## config.mk

```make
export PLATFORM = asap7
export DESIGN_NAME = mesm6_alu_ctl
export DESIGN_NICKNAME = d
export VERILOG_FILES = /design/src/rtl/mesm6_alu_ctl_pkg.sv /design/src/rtl/mesm6_alu_wdog.sv /design/src/rtl/mesm6_alu_ctl.sv
export VERILOG_INCLUDE_DIRS = /design/src /design/src/rtl
export SDC_FILE = /design/constraint.sdc
export NUM_CORES = 1
export LEC_CHECK = 0
export ABC_AREA = 1
export BUFFER_PORTS_ARGS = -buffer_cell BUFx4_ASAP7_75t_R
export CORE_MARGIN = 2
export CORE_UTILIZATION = 50
export CORNER = TC
export DETAILED_ROUTE_END_ITERATION = 8
export GPL_ROUTABILITY_DRIVEN = 0
export HOLD_SLACK_MARGIN = 6.0
export PLACE_DENSITY_LB_ADDON = 0.1
export SKIP_CTS_REPAIR_TIMING = 1
export SYNTH_ARGS = -nofsm -noshare
export SYNTH_HDL_FRONTEND = slang
export SYNTH_SLANG_ARGS = --single-unit
```

## constraint.sdc

```tcl
# times in ps, capacitances in fF
create_clock -name clk -period 312 [get_ports clk]
set_input_delay 15.6 -clock clk [delete_from_list [all_inputs] [get_ports clk]]
set_output_delay 15.6 -clock clk [all_outputs]
set_load 1 [all_outputs]
```

## src/rtl/mesm6_defines.sv

```systemverilog
// Shared MESM-6 ALU op codes and op-code width.
`ifndef MESM6_DEFINES_SV
`define MESM6_DEFINES_SV

`define ALU_OP_WIDTH         4
`define ALU_NOP              4'd0
`define ALU_AND              4'd1
`define ALU_OR               4'd2
`define ALU_XOR              4'd3
`define ALU_SHIFT            4'd4
`define ALU_PACK             4'd5
`define ALU_UNPACK           4'd6
`define ALU_ADD_CARRY_AROUND 4'd7
`define ALU_ACX              4'd8
`define ALU_ANX              4'd9
`define ALU_FADD             4'd10

`endif

```

## src/rtl/mesm6_alu_ctl_pkg.sv

```systemverilog
// Controller state encoding, default watchdog limit and typed op-code constants.
`include "mesm6_defines.sv"

package mesm6_alu_ctl_pkg;

  localparam int ALU_OP_W = `ALU_OP_WIDTH;

  localparam logic [ALU_OP_W-1:0] OP_NOP    = `ALU_NOP;
  localparam logic [ALU_OP_W-1:0] OP_AND    = `ALU_AND;
  localparam logic [ALU_OP_W-1:0] OP_OR     = `ALU_OR;
  localparam logic [ALU_OP_W-1:0] OP_XOR    = `ALU_XOR;
  localparam logic [ALU_OP_W-1:0] OP_SHIFT  = `ALU_SHIFT;
  localparam logic [ALU_OP_W-1:0] OP_PACK   = `ALU_PACK;
  localparam logic [ALU_OP_W-1:0] OP_UNPACK = `ALU_UNPACK;
  localparam logic [ALU_OP_W-1:0] OP_ARX    = `ALU_ADD_CARRY_AROUND;
  localparam logic [ALU_OP_W-1:0] OP_ACX    = `ALU_ACX;
  localparam logic [ALU_OP_W-1:0] OP_ANX    = `ALU_ANX;
  localparam logic [ALU_OP_W-1:0] OP_FADD   = `ALU_FADD;

  localparam int ALU_CTL_TIMEOUT = 15;

  typedef enum logic [1:0] {
    ST_INIT = 2'd0,
    ST_IDLE = 2'd1,
    ST_RUN  = 2'd2,
    ST_RESP = 2'd3
  } alu_ctl_state_t;

endpackage

```

## src/rtl/mesm6_alu_wdog.sv

```systemverilog
// RUN-cycle watchdog: down-counter loaded on RUN entry, expires at terminal count.
module mesm6_alu_wdog
  import mesm6_alu_ctl_pkg::*;
#(
  parameter int TIMEOUT = ALU_CTL_TIMEOUT
) (
  input  logic clk,
  input  logic reset_n,
  input  logic load,
  input  logic run,
  output logic expired
);

  // Loading TIMEOUT-1 makes the TIMEOUT-th RUN cycle the one that sees zero.
  localparam logic [3:0] TC_LOAD = 4'(TIMEOUT - 1);

  logic [3:0] cnt;

  always_ff @(posedge clk or negedge reset_n) begin
    if (!reset_n) begin
      cnt <= 4'd0;
    end else if (load) begin
      cnt <= TC_LOAD;
    end else if (run && (cnt != 4'd0)) begin
      cnt <= cnt - 4'd1;
    end
  end

  assign expired = run && (cnt == 4'd0);

endmodule

```

## src/rtl/mesm6_alu_ctl.sv

```systemverilog
// ALU sequencer: one command at a time into mesm6_alu, response held until taken.
// Optional RUN watchdog enabled by defining MESM6_ALU_TIMEOUT_EN.
//
// state | meaning
// INIT  | one NOP cycle after reset to clear the ALU's unreset done
// IDLE  | ready for a command; NOP commands may pulse alu_wy
// RUN   | latched op driven to the ALU, waiting for done (or timeout)
// RESP  | response held, ALU parked on NOP until rsp_ready
`include "mesm6_defines.sv"

module mesm6_alu_ctl
  import mesm6_alu_ctl_pkg::*;
#(
  parameter int TIMEOUT = ALU_CTL_TIMEOUT
) (
  input  logic                     clk,
  input  logic                     reset_n,
  input  logic                     cmd_valid,
  output logic                     cmd_ready,
  input  logic [`ALU_OP_WIDTH-1:0] cmd_op,
  input  logic                     cmd_wy,
  input  logic [47:0]              cmd_a,
  input  logic [47:0]              cmd_b,
  output logic                     rsp_valid,
  input  logic                     rsp_ready,
  output logic [47:0]              rsp_result,
  output logic [47:0]              rsp_y,
  output logic                     rsp_err,
  output logic [`ALU_OP_WIDTH-1:0] alu_op,
  output logic                     alu_wy,
  output logic [47:0]              alu_a,
  output logic [47:0]              alu_b,
  input  logic [47:0]              alu_result,
  input  logic [47:0]              alu_y,
  input  logic                     alu_done
);

  alu_ctl_state_t state, state_nx;

  logic [`ALU_OP_WIDTH-1:0] op_q;
  logic [47:0]              a_q, b_q;
  logic                     start;
  logic                     expired;

  assign start = (state == ST_IDLE) && cmd_valid && (cmd_op != OP_NOP);

`ifdef MESM6_ALU_TIMEOUT_EN
  logic err_q;

  mesm6_alu_wdog #(.TIMEOUT(TIMEOUT)) u_wdog (
    .clk     (clk),
    .reset_n (reset_n),
    .load    (start),
    .run     (state == ST_RUN),
    .expired (expired)
  );

  always_ff @(posedge clk or negedge reset_n) begin
    if (!reset_n) begin
      err_q <= 1'b0;
    end else if (state == ST_RUN) begin
      if (alu_done) err_q <= 1'b0;
      else if (expired) err_q <= 1'b1;
    end
  end

  assign rsp_err = err_q;
`else
  logic [3:0] unused_timeout;

  assign unused_timeout = 4'(TIMEOUT - 1);
  assign expired        = 1'b0;
  assign rsp_err        = 1'b0;
`endif

  always_ff @(posedge clk or negedge reset_n) begin
    if (!reset_n) state <= ST_INIT;
    else          state <= state_nx;
  end

  always_comb begin
    state_nx  = state;
    cmd_ready = 1'b0;
    rsp_valid = 1'b0;
    alu_op    = OP_NOP;
    alu_wy    = 1'b0;
    alu_a     = 48'd0;
    alu_b     = 48'd0;
    case (state)
      ST_INIT: state_nx = ST_IDLE;
      ST_IDLE: begin
        cmd_ready = 1'b1;
        alu_a     = cmd_a;
        // Y := A rides on the NOP cycle itself, so NOP/wy commands need no RUN.
        alu_wy    = cmd_valid && (cmd_op == OP_NOP) && cmd_wy;
        if (start) state_nx = ST_RUN;
      end
      ST_RUN: begin
        alu_op = op_q;
        alu_a  = a_q;
        alu_b  = b_q;
        if (alu_done || expired) state_nx = ST_RESP;
      end
      ST_RESP: begin
        rsp_valid = 1'b1;
        if (rsp_ready) state_nx = ST_IDLE;
      end
      default: state_nx = ST_INIT;
    endcase
  end

  always_ff @(posedge clk or negedge reset_n) begin
    if (!reset_n) begin
      op_q       <= OP_NOP;
      a_q        <= 48'd0;
      b_q        <= 48'd0;
      rsp_result <= 48'd0;
      rsp_y      <= 48'd0;
    end else begin
      if (start) begin
        op_q <= cmd_op;
        a_q  <= cmd_a;
        b_q  <= cmd_b;
      end
      if (state == ST_RUN) begin
        if (alu_done) begin
          rsp_result <= alu_result;
          rsp_y      <= alu_y;
        end else if (expired) begin
          rsp_result <= 48'd0;
          rsp_y      <= 48'd0;
        end
      end
    end
  end

endmodule

```

==> Yosys cells after proc, flatten, opt, wreduce, memory -nomap -nowiden <==
Cells that the tools add are included.
{ "totals": {"in_bits": 202, "output_inout_bits": 200, "elab_cells": 33, "ff_bits": 198} }
{ "op_classes": {"n_reduce_logical": 9, "eq_ne": 6, "mux": 12} }
{ "op_table": {"columns": ["op", "n"], "rows": [
  ["48-bit two-way mux", 3],
  ["48-bit one-hot mux with 2 select lines", 1],
  ["2-bit one-hot mux with 4 select lines", 1],
  ["2-bit two-way mux", 3],
  ["2-bit != test, second input constant", 3],
  ["2-bit == test, second input constant", 2],
  ["1-bit logical AND", 4],
  ["4-bit zero test", 1],
  ["4-bit two-way mux", 1],
  ["4-bit nonzero test", 1],
  ["1-bit two-way mux", 3],
  ["3-bit AND reduction", 1],
  ["2-bit by 1-bit == test with 1-bit output, second input constant", 1],
  ["2-bit zero test", 1],
  ["2-bit AND reduction", 1]
]} }

==> Logic depth before layout (Yosys ltp) <==
Gate-level depths: netlist of the first run.
{ "depth": {"depth_word": 5, "depth_mapped": 7, "ltp_nobuf": 5} }

==> Worst setup path before layout of the first run <==
OpenSTA, ideal clock, no wires.
{ "synth_timing": {"kind": "register -> register", "startpoint": "register state[1]", "endpoint": "register rsp_y[22]", "setup_ps": 26.9, "slack_ps": 63.8, "required_ps": 285.1, "path_buffers": 2, "path_stages_with_launch": 8, "period_less_slack_ps": 248.2, "arrival_ps": 221.3, "path_cell_list": "DFFASRHQNx1 > INVx2 > NAND2x2 > NOR2x1 > BUFx3 > BUFx3 > NAND2x1 > OAI21x1"} }
{ "synth_via": {"elab_chain_len": 2} }
{ "synth_lines": {"columns": ["element", "line_no", "text"], "rows": [
  ["start: declaration", "mesm6_alu_ctl.sv:38", "alu_ctl_state_t state, state_nx;"],
  ["start signal: assignment", "mesm6_alu_ctl.sv:78", "else state <= state_nx;"],
  ["2-bit == test", "mesm6_alu_ctl.sv:125", "if (state == ST_RUN) begin"],
  ["2-bit AND reduction (no source line)", null, null],
  ["end signal: assignment", "mesm6_alu_ctl.sv:128", "rsp_y <= alu_y;"],
  ["end: declaration", "mesm6_alu_ctl.sv:27", "output logic [47:0] rsp_y,"]
]} }
No other way between the ends.
A chain may end at the register's enable or synchronous reset.

==> Worst setup path after layout of the first run <==
{ "layout_timing": {"startpoint": "register state[1]", "endpoint": "register b_q[11]"} }
{ "layout_via": {"elab_chain_len": 3} }
{ "layout_lines": {"columns": ["element", "line_no", "text"], "rows": [
  ["2-bit by 1-bit == test with 1-bit output", "mesm6_alu_ctl.sv:45", "assign start = (state == ST_IDLE) && cmd_valid && (cmd_op != OP_NOP);"],
  ["1-bit logical AND (2 in a row)", "mesm6_alu_ctl.sv:45", null],
  ["end signal: assignment", "mesm6_alu_ctl.sv:123", "b_q <= cmd_b;"],
  ["end: declaration", "mesm6_alu_ctl.sv:41", "logic [47:0] a_q, b_q;"]
]} }
No other way between the ends.

==> results of run 1 <==
-- cells in the final DEF (no fill, tap or decap), types with 2 or more instances in the layout --
cell type	Yosys	routed
AO22x1	48	42
AO22x2	0	6
AOI21x1	2	2
BUFx10	0	27
BUFx12f	9	8
BUFx2	32	368
BUFx3	14	13
BUFx4	1	348
BUFx4f	15	6
BUFx6f	2	63
BUFx8	0	2
CKINVDCx5p33	0	3
DFFASRHQNx1	198	198
INVx1	199	198
INVx2	2	2
INVx4	0	3
NAND2x1	202	201
NAND2x2	1	2
NAND3x1	100	100
NOR2x1	61	14
NOR2x2	0	47
OAI21x1	197	197
TIEHIx1	1	198
-- worst max-delay path, stage by stage, from the launching register on --
cell         delay, ps
DFFASRHQNx1         77
INVx2               25
NOR2x2              24
NAND2x1             29
BUFx24              38
OAI21x1             30
NAND2x1             22
-- worst paths after layout --
check                          start       endpoint  cells after the start
max                         state[1]        b_q[11]                      6
min                         cmd_a[3]         a_q[3]                      3
max reg2reg                 state[1]        b_q[11]                      6
min reg2reg                rsp_y[33]      rsp_y[33]                      1
max in group asynchronous    reset_n        b_q[32]                      6
min in group asynchronous    reset_n  rsp_result[1]                      6
-- cell type report --
type / count / share of cell area (%)
clock buffers: 23 / 1.72
clock inverters: 9 / 0.705
repair buffers: 815 / 30.9
well taps: 132 / 1.53
multi-input cells: 613 / 28.5
flip-flops and latches: 198 / 29.8
inverters: 201 / 3.51
tie cells: 199 / 3.45
-- through the flow --
stage / hold slack [ps] / utilization [%] / setup slack, ps / std cells
finish: -42.1 / 79.0 / -39.3 / 2190
global route: -46.4 / 79.0 / -32.9 / 2190
CTS: -70.8 / 67.8 / -47.8 / 1803
detailed placement: 25.4 / 65.9 / 27.2 / 1771
global placement: 25.5 / 65.9 / 35.2 / 1771
floorplan: -5.56 / - / 63.8 / 1292
-- report_power, final --
group	internal, mW	switching [mW]
combinational	1.11	1.05
clock	0.302	0.295
sequential	1.27	0.282
total	2.69	1.63
-- sequential cells by signal, indices dropped and copies added (netlist names) --
name and count:
op_q 4, rsp_result 48, state 2, b_q 48, rsp_y 48, a_q 48
-- routing by layer --
metal  wire, um  share of wire (%)  vias to the layer above
M1            -                  -                     5111
M2         1550                 31                     7542
M3         2450                 48                     1086
M4          779                 15                      246
M5          267                5.3                        2
M6            1              0.020                        0
M7            0                  0                        -
-- cell families (layout without fill, tap and decap cells) --
kind of cell / Yosys count / count (layout)
AND/OR/NAND/NOR: 365 / 365
other: 2 / 199
AO/OA/AOI/OAI: 248 / 248
buffers and inverters: 282 / 1048
flip-flops: 198 / 198
==> results.py, run 1 <==
metrics = {
    "outcome": {
        "outcome": "finished, violations left",
        "violations": "hold timing, setup timing",
    },
    "timing": {
        "worst_pin_slew_ps": 276,
        "finalHoldViolations": 140,
        "clock_skew_ps": 6.00,
        "rsz0062_at_grt": "true",
        "layout_setup_ws_ps": -39.3,
        "fmax_ghz": 2.85,
        "whs_ps": -42.1,
        "finalSetupViolCount": 147,
        "post-route-period-util_pct": 113,
        "drv_slew": 0,
        "relSlewSlack_pct": 13.6,
        "fin_setup_tns_ps": -1777,
        "finalCriticalPeriod_ps": 351,
    },
    "synthesis": {
        "synth-xor-area-share_pct": 0,
        "yosys.area_share.simple_pct": 24.3,
        "seq_area_frac_synth_pct": 46.4,
        "synth_top_area_share_pct": 46.4,
        "syn_area_um2": 162,
        "ys_seq_elements": 198,
        "yosysTopAreaCell": "DFFASRHQNx1",
        "synth_cells": 1095,
        "synth_compound_area_share_pct": 18.3,
        "yosysMostFrequentCell": "NAND2x1",
        "synthFlopType": "DFFASRHQNx1",
        "postSynthAreaPerCell_um2": 0.148,
        "ys_top_cells_by_area": "DFFASRHQNx1, OAI21x1, NAND2x1",
        "async_reset_ff_share_pct": 100,
        "synthDistinctLibCells": 21,
        "synth_comb_area_leader": "simple AND/OR/NAND/NOR gates",
        "synth_common_cells": "NAND2x1, INVx1, DFFASRHQNx1, OAI21x1, NAND3x1",
        "synth_warnings": 1,
        "synthAdderAreaFrac_pct": 0,
    },
    "worst_setup_path": {
        "end_kind": "flop",
        "crit_arrival_ps": 418,
        "crit_fanout": 74,
        "r2r_slack_ps": -39,
        "crit_path_start_kind": "flop",
        "crit_type": "flop to flop",
        "cp_data_required_time_ps": 379,
    },
    "floorplanning": {
        "io_pins": 402,
        "row_count": 66,
        "dieArea_um2": 484,
        "start_util_pct": 50.7,
        "dieHeight_um": 22.0,
        "coreArea_um2": 319,
        "die_w_um": 22.0,
    },
    "drt": {
        "dr.pass1.iters": 4,
        "viasPerCell": 6.39,
        "drt_iter0_drc": 300,
        "remaining_drc_errors": 0,
        "drt_wl_total_mm": 5.04,
        "wire_per_inst_um": 2.30,
        "dr_total_vias": 13987,
        "antenna_left": 0,
    },
    "grt": {
        "use_m3_pct": 19.2,
        "grt_pass1_wl_mm": 6.48,
        "track_usage_pct": 10.7,
        "use_m2_pct": 21.8,
        "grt_max_degree": 101,
        "m4_usage_pct": 7.68,
        "grt_pass1_vias": 10920,
        "top_usage_layer": "M2",
        "overflow": 0,
    },
    "pwr": {
        "vdd_ir_drop_max_v": 0.00761,
        "power_mw": 4.32,
        "p_per_area_mw_per_mm2": 17100,
        "leakagePower_nw": 205,
    },
    "run": {
        "maxCapViolCount": 0,
    },
    "finish": {
        "nFillCells": 1375,
        "design_area_um2": 252,
        "nets": 2247,
        "regArea_um2": 75.1,
        "drive_above_1_share_pct": 44.0,
        "antennaDiodeCount": 0,
        "syn_to_final_growth_pct": 55.8,
        "multi_input_area_um2": 71.8,
    },
    "cts": {
        "cts_tree": "built",
        "cts_buffer_depth": 2,
        "cts_buffers": 17,
        "cts.sinks": 198,
        "clk_latency_ps": 86,
        "root_buffer": "BUFx4",
        "cts.clk_slew.worst_paths_ps": 20,
        "h-tree-depth": 4,
    },
    "placement": {
        "port-buffer-count": 400,
        "placed_cell_area_um2": 210,
        "dp_hpwl_mm": 3.33,
    },
    "hold_path": {
        "hold_path.class": "input port to flop",
    },
}
Power figures use the tool's default switching activity.
==> inputs of run 2 (changes only) <==
MAX_ROUTING_LAYER = M5   (was unset)
==> run 2 against run 1 <==
Against the previous run:
- the flow still finishes with violations (hold timing, setup timing)
- non-clock buffer count rose by 12
- global-route usage rose by 3.3 points
- setup slack improved by 8.7 ps
- largest cell class unchanged
==> results.py, run 2 (same netlist as run 1, synthesis figures left out) <==
metrics = {
    "floorplanning": {
        "coreArea_um2": 319,
        "io_pins": 402,
        "row_count": 66,
        "die_w_um": 22.0,
        "dieHeight_um": 22.0,
        "start_util_pct": 50.7,
        "dieArea_um2": 484,
    },
    "pwr": {
        "leakagePower_nw": 208,
        "vdd_ir_drop_max_v": 0.00621,
        "p_per_area_mw_per_mm2": 17200,
        "power_mw": 4.33,
    },
    "finish": {
        "final_cells": 2202,
        "design_area_um2": 252,
        "antennaDiodeCount": 0,
        "final_cell_mix": "BUFx2, BUFx4, NAND2x1",
        "nets": 2259,
        "drive_above_1_share_pct": 44.5,
        "final_common_cell": "BUFx2",
        "syn_to_final_growth_pct": 55.6,
    },
    "outcome": {
        "outcome": "finished, violations left",
        "violations": "hold timing, setup timing",
    },
    "worst_setup_path": {
        "max_stage_delay_ps": 63,
        "cp_data_required_time_ps": 296,
        "cp_top_family": "buffers and inverters",
        "crit_path_start_kind": "flop",
        "cp_cell_sequence": "BUFx3 > NOR2x1 > BUFx10 > AO22x1 > BUFx4",
        "reg2reg_from": "state[0]",
        "crit_type": "flop to output pin",
        "cp-startpoint": "state[1]",
        "crit_fanout": 51,
        "path_buf_inv": 3,
        "end_kind": "output pin",
        "crit_arrival_ps": 327,
        "crit_slowest_cell": "DFFASRHQNx1",
    },
    "placement": {
        "dp_hpwl_mm": 3.29,
        "pre_cts_slack_ps": 45.8,
        "port-buffer-count": 400,
        "dpl.cell_count": 1772,
        "placed_cell_area_um2": 210,
    },
    "drt": {
        "wire_per_inst_um": 2.28,
        "drt_wl_total_mm": 5.03,
        "drt_iter0_drc": 235,
        "viasPerCell": 6.31,
        "remaining_drc_errors": 0,
        "dr.pass1.iters": 4,
        "dr_total_vias": 13897,
        "antenna_left": 0,
    },
    "grt": {
        "overflow": 0,
        "grt_max_degree": 101,
        "track_usage_pct": 13.9,
        "grt_pass1_vias": 10896,
        "grt_pass1_wl_mm": 6.47,
    },
    "cts": {
        "h-tree-depth": 4,
        "cts_buffer_depth": 2,
        "clk_latency_ps": 87,
        "cts_buffers": 17,
        "root_buffer": "BUFx4",
        "cts.sinks": 198,
        "cts.clk_slew.worst_paths_ps": 21,
        "cts_tree": "built",
    },
    "hold_path": {
        "hold_path.class": "input port to flop",
        "hold_path_startpoint": "cmd_b[33]",
    },
    "timing": {
        "finalCriticalPeriod_ps": 343,
        "clock_skew_ps": 5.06,
        "finalHoldViolations": 103,
        "worst_pin_slew_ps": 206,
        "finalSetupViolCount": 49,
        "fmax_ghz": 2.92,
        "relSlewSlack_pct": 35.7,
        "post-route-period-util_pct": 110,
        "layout_setup_ws_ps": -30.6,
        "whs_ps": -44.3,
        "drv_slew": 0,
        "fin_setup_tns_ps": -840,
        "rsz0062_at_grt": "true",
    },
    "run": {
        "maxCapViolCount": 0,
    },
}
run 2: cell count changes in the layout (fill, tap and decap cells not counted), sizes merged:
cell     before  now
INV         206  211
BUF         838  849
CKINVDC       4    0
run 2: worst paths after layout:
kind	to	slack (ps)	cells after the start
max in group asynchronous	b_q[13]	192	7
hold reg to reg	rsp_y[33]	55	1
hold / removal	b_q[33]	-44	3
setup reg to reg	rsp_result[26]	5	9
min in group asynchronous	b_q[33]	19	6
setup / recovery	alu_a[11]	-31	5
run 2: worst min-delay path, stage by stage:
cell     delay (ps)
BUFx4            22
NAND3x1          14
NAND2x1           9
run 2: through the flow:
step / utilization, % / hold WS (ps)
after floorplan: - / -5.56
after global placement: 65.8 / 31.0
after detailed placement: 65.8 / 31.2
after CTS: 67.4 / -67.4
after global routing: 78.9 / -48.7
final: 78.9 / -44.3
run 2: cell type report:
class                      count  area (um2)
timing repair buffer         827        78.9
sequential                   198        75.1
clock inverter                10       0.860
inverter                     201        8.86
tie                          199        8.70
tap                          132        3.85
fill                        1398        67.6
multi-input combinational    613        71.6
clock buffer                  22        4.07
run 2: routing by layer:
layer / track usage (%) / wire length (um) / part of all wire, % / up-vias
M1: - / - / - / 5135
M2: 22.8 / 1600 / 32 / 7455
M3: 19.2 / 2390 / 48 / 1066
M4: 6.73 / 757 / 15 / 241
M5: 4.44 / 280 / 5.6 / 0
M6: - / 0 / 0 / 0
M7: - / 0 / 0 / -
run 2: power breakdown:
group	leakage, nW	switching, mW	internal (mW)
Clock	6.95	0.284	0.280
Combinational	167	1.07	1.15
Sequential	34.0	0.273	1.27
Total	208	1.62	2.71
==> inputs of run 3 (changes only) <==
ABC_AREA = 0   (was 1)
==> run 3 against run 2 <==
Against the previous run:
- the run still ends with hold timing, setup timing unresolved
- first-iteration DRC count rose by 92%
- synthesized area fell by 11%
- setup slack improved by 31 ps
- non-clock buffer count fell by 48
- critical path depth did not move
- synthesized cell count fell by 7.7%
- routed wire length fell by 1.2%
- count of clock-buffer cells in the layout did not move
- total power fell by 3.0%
- core utilization rose by 1.2 points
- clock skew fell by 0.48 ps
- cell area fell by 10%
==> results.py, run 3 <==
metrics = {
    "timing": {
        "layout_setup_ws_ps": -0.0949,
        "finalCriticalPeriod_ps": 312,
        "fmax_ghz": 3.20,
        "fin_setup_tns_ps": -0.139,
        "finalSetupViolCount": 2,
        "finalHoldViolations": 76,
        "post-route-period-util_pct": 100,
        "drv_slew": 0,
        "rsz0062_at_grt": "true",
        "relSlewSlack_pct": 42.5,
        "whs_ps": -32.3,
        "worst_pin_slew_ps": 184,
        "clock_skew_ps": 4.58,
    },
    "synthesis": {
        "seq_area_frac_synth_pct": 52.1,
        "ys_top_cells_by_area": "DFFASRHQNx1, AND4x1, AO21x1",
        "synth_common_cells": "DFFASRHQNx1, INVx1, AND4x1, AO21x1, AO21x2",
        "synth_warnings": 1,
        "ys_seq_elements": 198,
        "synth_top_area_share_pct": 52.1,
        "synth_cells": 1011,
        "synthDistinctLibCells": 22,
        "postSynthAreaPerCell_um2": 0.142,
        "yosysTopAreaCell": "DFFASRHQNx1",
        "async_reset_ff_share_pct": 100,
        "syn_area_um2": 144,
        "synthFlopType": "DFFASRHQNx1",
    },
    "finish": {
        "drive_above_1_share_pct": 48.5,
        "final_cell_mix": "BUFx4, BUFx2, INVx1, DFFASRHQNx1, TIEHIx1",
        "nets": 2103,
        "final_common_cell": "BUFx4",
        "syn_to_final_growth_pct": 57.4,
        "final_cells": 2038,
        "antennaDiodeCount": 0,
        "nFillCells": 1199,
    },
    "pwr": {
        "vdd_ir_drop_max_v": 0.00752,
        "leakagePower_nw": 187,
        "p_sw_mw": 1.46,
        "pwr-share-clk_pct": 13.9,
        "power_frac_seq_pct": 31.5,
        "p_sw_share_pct": 34.8,
        "pwr-share-comb_pct": 54.5,
        "p_per_area_mw_per_mm2": 18500,
        "p_int_mw": 2.74,
    },
    "placement": {
        "dp_hpwl_mm": 3.02,
        "dpl.cell_count": 1641,
        "port-buffer-count": 400,
        "pre_cts_slack_ps": 33.6,
    },
    "grt": {
        "grt_pass1_vias": 10826,
        "grt_pass1_wl_mm": 6.31,
        "track_usage_pct": 14.8,
        "grt_max_degree": 146,
        "overflow": 0,
    },
    "worst_setup_path": {
        "end_kind": "output pin",
        "crit_type": "flop to output pin",
        "cp_data_required_time_ps": 296,
        "crit_arrival_ps": 296,
        "crit_fanout": 12,
        "crit_path_start_kind": "flop",
    },
    "cts": {
        "clk_latency_ps": 86,
        "cts.sinks": 198,
        "cts.clk_slew.worst_paths_ps": 23,
        "cts_buffer_depth": 2,
        "h-tree-depth": 4,
        "root_buffer": "BUFx4",
        "cts_tree": "built",
        "cts_buffers": 17,
    },
    "floorplanning": {
        "coreArea_um2": 283,
        "io_pins": 402,
        "dieArea_um2": 440,
        "die_w_um": 21.0,
        "dieHeight_um": 21.0,
        "start_util_pct": 50.9,
        "row_count": 62,
    },
    "drt": {
        "wire_per_inst_um": 2.44,
        "dr.pass1.iters": 4,
        "drt_iter0_drc": 452,
        "remaining_drc_errors": 0,
        "drt_wl_total_mm": 4.97,
        "viasPerCell": 6.98,
        "dr_total_vias": 14233,
        "antenna_left": 0,
    },
    "run": {
        "maxCapViolCount": 0,
    },
    "hold_path": {
        "hold_path.class": "input port to flop",
    },
    "outcome": {
        "violations": "hold timing, setup timing",
        "outcome": "finished, violations left",
    },
}
## run 3: final timing paths
path / start / to / slack (ps) / depth (start not counted)
min in group asynchronous: reset_n / rsp_y[1] / 17 / 6
worst min-delay path: cmd_a[0] / a_q[0] / -32 / 3
worst max register to register: state[1] / rsp_result[4] / 12 / 7
worst max-delay path: state[1] / alu_a[4] / -0.09 / 5
max in group asynchronous: reset_n / op_q[3] / 209 / 7
worst min register to register: rsp_result[1] / rsp_result[1] / 69 / 2
## run 3: cell type report
type                       count  area, um2  area share (%)
tie                          199       8.70            3.84
multi-input combinational    505       51.4            22.7
sequential                   198       75.1            33.1
clock buffer                  22       4.17            1.84
inverter                     200       8.92            3.94
timing repair buffer         779       73.2            32.3
tap                          124       3.62            1.60
timing repair inverter         1     0.0875          0.0386
clock inverter                10       1.46           0.643
## run 3: cells by family after synthesis
family,count (synthesis),synth area share (%)
AND/OR/NAND/NOR,257,17.8
other,2,0.0607
AO/OA/AOI/OAI,245,17.3
flip-flops,198,52.1
buffers and inverters,309,12.8
## run 3: critical path, cell delays in order, from the launching register on
cell,delay (ps)
DFFASRHQNx1,77
INVx3,25
BUFx6f,24
AND2x6,26
AO22x1,29
BUFx4,27
## run 3: power by group through the flow
| stage | Sequential [mW] | Clock (mW) | Combinational [mW] |
|---|---|---|---|
| global placement | 1.34 | 0 | 1.94 |
| global route | 1.34 | 0.606 | 2.39 |
| detailed placement | 1.34 | 0 | 1.95 |
| finish | 1.33 | 0.586 | 2.29 |
| floorplan | 1.33 | 0 | 1.29 |
| CTS | 1.33 | 0.586 | 1.96 |
## run 3: metrics by stage
step	util (%)	instance area (um2)	power [mW]
after floorplan	-	153	2.62
after global placement	67.3	190	3.28
after detailed placement	67.3	190	3.29
after CTS	69.3	196	3.87
after global routing	80.1	227	4.33
final	80.1	227	4.20
## run 3: metal layers
metal  global-route usage, %  wire length, um  vias to the layer above
M1                         -                -                     5060
M2                      25.5             1530                     7457
M3                      20.0             2270                     1452
M4                      5.57              805                      264
M5                      5.59              358                        0
M6                         -                0                        0
M7                         -                0                        -
